**config.mk**
```make
export PLATFORM = ihp-sg13g2
export DESIGN_NAME = keccak_round_sequencer
export DESIGN_NICKNAME = d
export VERILOG_FILES = /design/src/rtl/keccak_seq_pkg.sv /design/src/rtl/seq_watchdog.sv /design/src/rtl/keccak_round_sequencer.sv
export SDC_FILE = /design/constraint.sdc
export NUM_CORES = 1
export LEC_CHECK = 0
export BUFFER_PORTS_ARGS = -buffer_cell sg13g2_buf_4
export CORE_ASPECT_RATIO = 0.9
export CORE_MARGIN = 35
export CORE_UTILIZATION = 32
export DETAILED_ROUTE_END_ITERATION = 10
export GPL_ROUTABILITY_DRIVEN = 0
export PLACE_DENSITY_LB_ADDON = 0.15
export SYNTH_ARGS = -nofsm -noshare
export SYNTH_HDL_FRONTEND = slang
export SYNTH_SLANG_ARGS = --single-unit
```
**constraint.sdc**
```tcl
create_clock -name i_clk -period 3.2 [get_ports i_clk]
set_clock_uncertainty 0.05 [all_clocks]
set_input_delay 0.48 -clock i_clk [delete_from_list [all_inputs] [get_ports i_clk]]
set_output_delay 0.48 -clock i_clk [all_outputs]
set_load 0.005 [all_outputs]
```
**src/rtl/keccak_seq_pkg.sv**
```systemverilog
// Shared state encoding and step/round constants for the Keccak round sequencer.
// The default step order follows the theta..iota chain of one permutation round.
package keccak_seq_pkg;

    typedef enum logic [2:0] {
        S_IDLE      = 3'd0,
        S_SELECT    = 3'd1,
        S_LAUNCH    = 3'd2,
        S_ACK       = 3'd3,
        S_RUN       = 3'd4,
        S_ADVANCE   = 3'd5,
        S_ROUND_END = 3'd6,
        S_DONE      = 3'd7
    } seq_state_e;

    localparam int STEP_THETA = 0;
    localparam int STEP_RHO   = 1;
    localparam int STEP_PI    = 2;
    localparam int STEP_CHI   = 3;
    localparam int STEP_IOTA  = 4;

    localparam int DEFAULT_ROUNDS = 24;

endpackage

```
**src/rtl/seq_watchdog.sv**
```systemverilog
// Per-step watchdog: cleared at launch, counts while enabled, flags expiry
// on the TIMEOUT-th counted cycle. TIMEOUT of zero never expires.
module seq_watchdog #(
    parameter int TIMEOUT = 255
) (
    input  logic i_clk,
    input  logic i_rst,
    input  logic i_clr,
    input  logic i_en,
    output logic o_expire
);

    localparam int CW = (TIMEOUT < 2) ? 1 : $clog2(TIMEOUT);

    logic [CW-1:0] r_cnt;

    always_ff @(posedge i_clk) begin
        if (i_rst || i_clr) begin
            r_cnt <= '0;
        end else if (i_en) begin
            r_cnt <= r_cnt + CW'(1);
        end
    end

    assign o_expire = (TIMEOUT != 0) && i_en && (r_cnt == CW'(TIMEOUT - 1));

endmodule

```
**src/rtl/keccak_round_sequencer.sv**
```systemverilog
// Round sequencer: walks enabled step units in index order once per round,
// with per-step watchdog, abort and round/step index outputs.
module keccak_round_sequencer
    import keccak_seq_pkg::*;
#(
    parameter int N_STEPS    = 5,
    parameter int MAX_ROUNDS = DEFAULT_ROUNDS,
    parameter int RND_W      = 5,
    parameter int TIMEOUT    = 255
) (
    input  logic                       i_clk,
    input  logic                       i_rst,
    input  logic                       i_start,
    input  logic [RND_W-1:0]           i_num_rounds,
    input  logic [N_STEPS-1:0]         i_step_mask,
    input  logic                       i_abort,
    input  logic [N_STEPS-1:0]         i_step_ready,
    output logic                       o_ready,
    output logic                       o_busy,
    output logic                       o_done,
    output logic                       o_error,
    output logic [N_STEPS-1:0]         o_step_start,
    output logic                       o_cnt_up,
    output logic [RND_W-1:0]           o_round_idx,
    output logic [$clog2(N_STEPS)-1:0] o_step_idx,
    output logic                       o_last_round
);

    localparam int SW = $clog2(N_STEPS);

    seq_state_e         r_state;
    seq_state_e         w_next;
    logic [SW-1:0]      r_step;
    logic [RND_W-1:0]   r_round;
    logic [RND_W-1:0]   r_rounds_q;
    logic [N_STEPS-1:0] r_mask_q;
    logic               r_err;

    logic               w_accept;
    logic               w_expire;
    logic               w_wd_en;
    logic               w_wd_clr;
    logic               w_cur_ready;
    logic               w_last_step;
    logic               w_last_round;
    logic [RND_W-1:0]   w_rounds_clamped;

    assign w_accept     = (r_state == S_IDLE) && i_start;
    assign w_wd_en      = (r_state == S_ACK) || (r_state == S_RUN);
    assign w_wd_clr     = (r_state == S_LAUNCH);
    assign w_cur_ready  = i_step_ready[r_step];
    assign w_last_step  = (r_step == SW'(N_STEPS - 1));
    assign w_last_round = (r_round == r_rounds_q - RND_W'(1));

    assign w_rounds_clamped = (i_num_rounds > RND_W'(MAX_ROUNDS)) ?
                              RND_W'(MAX_ROUNDS) : i_num_rounds;

    seq_watchdog #(
        .TIMEOUT (TIMEOUT)
    ) u_watchdog (
        .i_clk    (i_clk),
        .i_rst    (i_rst),
        .i_clr    (w_wd_clr),
        .i_en     (w_wd_en),
        .o_expire (w_expire)
    );

    always_ff @(posedge i_clk) begin
        if (i_rst) begin
            r_state <= S_IDLE;
        end else begin
            r_state <= w_next;
        end
    end

    // Abort outranks every transition, the watchdog outranks unit progress.
    always_comb begin
        w_next = r_state;
        if (r_state != S_IDLE && i_abort) begin
            w_next = S_IDLE;
        end else begin
            unique case (r_state)
                S_IDLE: begin
                    if (i_start) begin
                        w_next = (i_num_rounds == '0) ? S_DONE : S_SELECT;
                    end
                end
                S_SELECT:    w_next = r_mask_q[r_step] ? S_LAUNCH : S_ADVANCE;
                S_LAUNCH:    w_next = S_ACK;
                S_ACK: begin
                    if (w_expire) begin
                        w_next = S_IDLE;
                    end else if (!w_cur_ready) begin
                        w_next = S_RUN;
                    end
                end
                S_RUN: begin
                    if (w_expire) begin
                        w_next = S_IDLE;
                    end else if (w_cur_ready) begin
                        w_next = S_ADVANCE;
                    end
                end
                S_ADVANCE:   w_next = w_last_step ? S_ROUND_END : S_SELECT;
                S_ROUND_END: w_next = w_last_round ? S_DONE : S_SELECT;
                S_DONE:      w_next = S_IDLE;
                default:     w_next = S_IDLE;
            endcase
        end
    end

    always_comb begin
        o_ready      = (r_state == S_IDLE);
        o_busy       = (r_state != S_IDLE);
        o_done       = (r_state == S_DONE);
        o_cnt_up     = (r_state == S_ROUND_END);
        o_step_start = '0;
        if (r_state == S_LAUNCH) begin
            o_step_start[r_step] = 1'b1;
        end
        o_error      = r_err;
        o_round_idx  = r_round;
        o_step_idx   = r_step;
        o_last_round = (r_state != S_IDLE) && w_last_round;
    end

    always_ff @(posedge i_clk) begin
        if (i_rst) begin
            r_rounds_q <= '0;
            r_mask_q   <= '0;
            r_round    <= '0;
            r_step     <= '0;
            r_err      <= 1'b0;
        end else if (w_accept) begin
            r_rounds_q <= w_rounds_clamped;
            r_mask_q   <= i_step_mask;
            r_round    <= '0;
            r_step     <= '0;
            r_err      <= 1'b0;
        end else if (!i_abort) begin
            if (w_expire) begin
                r_err <= 1'b1;
            end
            if (r_state == S_ADVANCE) begin
                r_step <= w_last_step ? '0 : r_step + SW'(1);
            end
            if (r_state == S_ROUND_END && !w_last_round) begin
                r_round <= r_round + RND_W'(1);
            end
        end
    end

endmodule
```
==> out/results.ini, run 1 <==
[power_and_ir_drop]
ir_worst_vdd_v = 0.002224
comb_power_share = 0.177
swShare = 0.2164
powerDensity_nw_per_um2 = 222.6
p_clk_frac = 0.215
p_switching_mw = 0.1994
p_int_mw = 0.7219
power.leakage_nw = 355.9
power_mw = 0.9217
p_seq_frac = 0.608

[worst_setup_path]
criticalPathCategory = register to primary output
cp_slowest_cell = dfrbpq_1
cp_num_buf_inv = 1
start_kind = register
critPathMaxFanout = 8
crit_family = simple AND/OR/NAND/NOR gates
slowest_delay_ns = 0.26
path_cells = nand2_1 > or3_1 > a21o_1 > nor3_1 > buf_4
crit_path_end_kind = primary output
critPathArrivalTime_ns = 1.17
worstPathRequired_ns = 2.67

[layout]
nFillCells = 629
nets = 313
fin_cells = 294
areaGrowthSynthToFinish_pct = 27.49
antenna_cells = 0
drive_gt1_frac = 0.1769

[detailed_routing]
drtIter0Drc = 68
detail_route.first_pass.iterations = 4
route.metal4.wl_um = 22
drt-metal2-wl_um = 3435
postRouteAntennaNets = 0
vias = 1602
dr_wl_metal3_um = 3409
wl_um = 6867
wl_per_cell_um = 23.36
drc = 0
viasPerCell = 5.449

[clock_tree]
postCtsResizedCells = 0
cts_hold_buf = 0
cts_buffer_depth = 2
cts_max_level = 3
clock_latency_ns = 0.23
cts_tree = built
path_clk_slew_ns = 0.04
numCtsBuffers = 9
cts_sinks = 30
post-cts-setup-buffers = 0
root_buffer = buf_4

[synth]
synth_compound_area_frac = 0.1351
synthCells = 214
synth_xor_area_frac = 0.06258
synthTopCellsByArea = dfrbpq_1 45%, nor2_1 5.8%, inv_1 3.7%
synthMuxAreaShare = 0.01732
synth_comb_area_leader = simple AND/OR/NAND/NOR gates
ys_warn_count = 1
synth_area_per_cell_um2 = 15.18
yosys_register_bits = 30
synthTopCellsByCount = 30 x dfrbpq_1, 26 x nor2_1, 22 x inv_1
syn_area_um2 = 3248
synth_most_common_cell = dfrbpq_1
yosys.area.top_type = dfrbpq_1
synth_top_flop_cell = dfrbpq_1
synth_cell_types = 34
synth_simple_gate_area_share = 0.2766
ys_seq_area_frac = 0.4526
synth_top_area_share = 0.4526

[sta]
worst_slew_pin_slew_ns = 0.2582
setup_violations = 0
final.setup.tns_ns = 0
final-max-slew-violation-count = 0
hold_violations = 0
fin_crit_ns = 1.704
max_clock_freq_mhz = 586.9
drv_fanout = 0
rsz0062_at_grt = false
fin_crit_sh = 0.5324
relSlewSlack = 0.8970

[floorplan]
die_area_um2 = 29170
taps = 0
die_x_um = 176.2
coreArea_um2 = 9624
die_h_um = 165.6
io_pins = 38
rows = 24
initial_utilization = 0.3375

[grt]
antenna_found_initial = 0
grt_max_degree = 9
grt_usage = 0.03338
grt_pass1_wl_um = 10440
first_global_vias = 1665
gr-total-overflow = 0

[min_path]
hp-class = register to register

[place]
place_inst = 283
io_buffers = 37
place_hpwl_um = 5654

[run_status]
status = complete, no violations

[job]
drv_cap = 0

## power by group through the flow
stage | Combinational [mW] | Clock (mW) | Sequential, mW
6_report | 0.163 | 0.198 | 0.561
5_1_grt | 0.180 | 0.220 | 0.563
4_1_cts | 0.164 | 0.206 | 0.561
3_5_place_dp | 0.163 | 0 | 0.567
3_3_place_gp | 0.164 | 0 | 0.567
2_1_floorplan | 0.102 | 0 | 0.564
## cell families after synthesis
kind of cell,after synthesis
flip-flops,30
AND/OR/NAND/NOR,97
XOR/XNOR,14
multiplexers,3
buffers and inverters,27
other,1
AO/OA/AOI/OAI,42
## sequential cells by signal (all words and copies together), names as in the netlist
| name | cells |
|---|---|
| u_watchdog.r_cnt | 8 |
| o_round_idx | 5 |
| r_mask_q | 5 |
| r_rounds_q | 5 |
| o_step_idx | 3 |
| r_state | 3 |
| o_error | 1 |
## per-layer routing
| layer | vias to the layer above | GRT usage | share of wire |
|---|---|---|---|
| Metal2 | 709 | 0.07650 | 0.50 |
| Metal5 | - | 0 | 0 |
| Metal3 | 8 | 0.05889 | 0.50 |
| Metal4 | 0 | 0 | 0.0032 |
| Metal1 | 885 | - | - |
## final cells by class
type / instances / area, um2 / area share
Multi-Input combinational cell: 156 / 1597 / 0.3856
Sequential cell: 30 / 1470 / 0.3550
Timing Repair Buffer: 45 / 595.1 / 0.1437
Tie cell: 30 / 217.7 / 0.05259
Clock buffer: 9 / 130.6 / 0.03155
Inverter: 22 / 119.8 / 0.02892
Clock inverter: 2 / 10.89 / 0.002629
## cells in the final DEF, fill, tap and decap left out, drive strengths merged, types with 10 or more instances in the layout
cell | synthesis | final
buf | 5 | 54
nor3 | 10 | 10
o21ai | 10 | 10
nand2b | 10 | 10
tiehi | 1 | 30
inv | 22 | 24
a22oi | 11 | 11
nand2 | 13 | 13
dfrbpq | 30 | 30
a21oi | 14 | 14
nor2 | 27 | 27
## worst paths after layout
check	to	from	depth (start not counted)	slack (ns)
max reg2reg	r_state[1]	o_step_idx[1]	7	1.76
min reg2reg	o_error	o_error	2	0.24
max	o_last_round	o_round_idx[1]	5	1.50
min	o_error	o_error	2	0.24
## tightest hold or removal path: cells and delay by family, from the launching register on
family	cells	cell delay (ns)
compound gates	1	0.05
buf+inv	1	0.03
flops	1	0.18
## metrics by stage
stage / utilization / setup WS (ns) / hold WS (ns) / area, um2
4_1_cts: 0.4302 / 1.467 / 0.2495 / 4140
3_3_place_gp: 0.4155 / 1.756 / 0.2346 / 3999
5_1_grt: 0.4302 / 1.372 / 0.2586 / 4140
3_5_place_dp: 0.4155 / 1.743 / 0.2383 / 3999
2_1_floorplan: - / 1.943 / 0.2276 / 3458
6_report: 0.4302 / 1.496 / 0.2431 / 4140
Power figures use the tool's default switching activity.
==> run 2, diff against run 1 <==
Settings changed: ABC_AREA from default to 1.
Clock period 3.2 ns to 1.71 ns, I/O delays scaled along.
==> run 2 against run 1 <==
Against the previous run:
- via count increased by 9.9%
- worst hold slack lost 0.097 ns
- first-iteration DRC count shrank 59%
- combinational power rose to 3.6 times the previous value
- total power increased by 130%
- final cell count is 18% higher
- sequential power grew 100%
- worst setup slack got worse by 1.3 ns
- register-to-register slack lost 1.3 ns
- critical path type unchanged
- largest power group unchanged
==> out/results.ini, run 2 <==
[layout]
nFillCells = 683  ; +8.6%
regMostFlops = u_watchdog.r_cnt
regArea_um2 = 1470  ; unchanged
largest_reg_flops = 8  ; unchanged
final_common_cell = nand2_1
multiInputGateArea_um2 = 1753  ; +9.8%
drive_gt1_frac = 0.1897  ; +0.01278
finalInstanceArea_um2 = 4380  ; +5.8%
antenna_cells = 0  ; unchanged
areaGrowthSynthToFinish_pct = 26.26
final_cell_mix = 49 x nand2_1, 46 x buf_4, 41 x inv_1
nets = 367  ; +17%

[worst_setup_path]
start_kind = register
reg2reg_depth = 10  ; +3
critPathMaxFanout = 6  ; -2
worstPathRequired_ns = 1.40  ; -1.27 ns
crit_path_end_kind = primary output
critPathArrivalTime_ns = 1.26  ; +0.09 ns
criticalPathCategory = register to primary output

[sta]
hold_violations = 0  ; unchanged
rsz0062_at_grt = false
fin_crit_ns = 1.563
setup_violations = 0  ; unchanged
drv_fanout = 0  ; unchanged
worst_slew_pin_slew_ns = 0.2885  ; +0.03035 ns
fin_crit_sh = 0.9138
relSlewSlack = 0.8849  ; -0.01211
final.setup.tns_ns = 0  ; unchanged
final-max-slew-violation-count = 0  ; unchanged
max_clock_freq_mhz = 640.0

[clock_tree]
cts_buffer_depth = 2  ; unchanged
root_buffer = buf_4
numCtsBuffers = 9  ; unchanged
post-cts-setup-buffers = 0  ; unchanged
postCtsResizedCells = 0  ; unchanged
cts_sinks = 30  ; unchanged
cts_hold_buf = 0  ; unchanged
cts_max_level = 3  ; unchanged
cts_tree = built
clock_latency_ns = 0.22  ; about the same
path_clk_slew_ns = 0.04  ; about the same

[grt]
grt_usage = 0.03355  ; +0.0001759
antenna_found_initial = 0  ; unchanged
first_global_vias = 1873  ; +12%
grt_max_degree = 9  ; unchanged
gr-total-overflow = 0  ; unchanged
grt_pass1_wl_um = 11360  ; +8.8%

[run_status]
status = complete, no violations

[detailed_routing]
viasPerCell = 5.057  ; -7.2%
wl_per_cell_um = 20.72  ; -11%
vias = 1760  ; +9.9%
drc = 0  ; unchanged
postRouteAntennaNets = 0  ; unchanged
detail_route.first_pass.iterations = 4  ; unchanged
drtIter0Drc = 28  ; -59%
wl_um = 7209  ; +5.0%

[job]
drv_cap = 0  ; unchanged

[synth]
ys_warn_count = 1  ; unchanged
synthCells = 268  ; +25%
ys_seq_area_frac = 0.4236  ; -0.02893
syn_area_um2 = 3469  ; +6.8%
synthTopCellsByCount = 49 x nand2_1, 39 x inv_1, 38 x nor2_1
synth_area_per_cell_um2 = 12.94  ; -15%
synth_top_flop_cell = dfrbpq_1
synth_top_area_share = 0.4236  ; -0.02893
yosys.area.top_type = dfrbpq_1
synth_most_common_cell = nand2_1
yosys_register_bits = 30  ; unchanged
synth_cell_types = 23  ; -32%
synthTopCellsByArea = dfrbpq_1 42%, nand2_1 10%, nor2_1 7.9%

[power_and_ir_drop]
power.leakage_nw = 385.1  ; +8.2%
powerDensity_nw_per_um2 = 481.6  ; +120%
ir_worst_vdd_v = 0.01287  ; +480%

[floorplan]
rows = 25  ; +4.2%
die_x_um = 179.8  ; +2.0%
io_pins = 38  ; unchanged
die_area_um2 = 30340  ; +4.0%
coreArea_um2 = 10340  ; +7.5%
die_h_um = 168.8  ; +1.9%
taps = 0  ; unchanged
initial_utilization = 0.3354  ; -0.002043

[place]
postPlaceCellArea_um2 = 4238  ; +6.0%
io_buffers = 37  ; unchanged
place_hpwl_um = 6050  ; +7.0%

[min_path]
hp-class = primary input to register
holdPathStages = 3  ; +1

## run 2: changes by cell type after synthesis, moves of 4 or more
cell and delta:
nand2_1 +36, nand3_1 +18, inv_1 +17, nor2_1 +12, a22oi_1 -11, nand2_2 +9, and2_1 -6, nand2b_1 -6
nor3_1 +5, o21ai_1 +5, xor2_1 -5, a221oi_1 -4, or3_1 -4
## run 2: layout make-up
type | instances | area share
clock inverters | 2 | 0.002486
tie cells | 30 | 0.04971
repair buffers | 41 | 0.1297
flip-flops and latches | 30 | 0.3355
clock buffers | 9 | 0.02983
inverters | 40 | 0.05261
multi-input cells | 196 | 0.4002
## run 2: logic make-up (layout without fill, tap and decap cells)
family	count (synthesis)	after routing	synth area share
AND/OR/NAND/NOR	157	157	0.3876
flip-flops	30	30	0.4236
AO/OA/AOI/OAI	29	29	0.07584
XOR/XNOR	10	10	0.04184
other	1	30	0.002092
buffers and inverters	41	92	0.06904
## run 2: power breakdown
part	internal, mW	switching, mW
combinational	0.240	0.352
clock	0.195	0.174
sequential	1.08	0.0654
## run 2: metrics by stage
stage                     hold WS [ns]  cells  total power, mW  utilization  setup slack, ns
after global placement          0.2424    337            1.762       0.4098           0.3939
after CTS                       0.1382    348            2.132       0.4235           0.1410
after detailed placement        0.2426    337            1.759       0.4098           0.3903
final                           0.1459    348            2.110       0.4235           0.1474
after floorplan                 0.2265    297            1.539            -           0.6051
after global routing            0.1207    348            2.249       0.4235         0.008542
## run 2: path summary, 6_finish.rpt
check                  from            to  slack (ns)
max           r_rounds_q[1]  o_last_round        0.15
min          i_step_mask[0]   r_mask_q[0]        0.15
max reg2reg   o_step_idx[0]    r_state[1]        0.44
min reg2reg     r_mask_q[0]   r_mask_q[0]        0.25
## run 2: critical path: stages (launching register included)
cell	delay [ns]
dfrbpq_1	0.21
nor2_2	0.09
nand3_1	0.15
xnor2_1	0.13
nand2_1	0.08
nor2b_2	0.07
nand2_2	0.11
nor2_1	0.09
buf_4	0.11
## run 2: per-layer routing
layer	wire, um	GRT usage	vias to the layer above
Metal1	-	-	1009
Metal2	3911	0.07640	747
Metal3	3286	0.05921	4
Metal4	10	0	0
Metal5	0	0	-
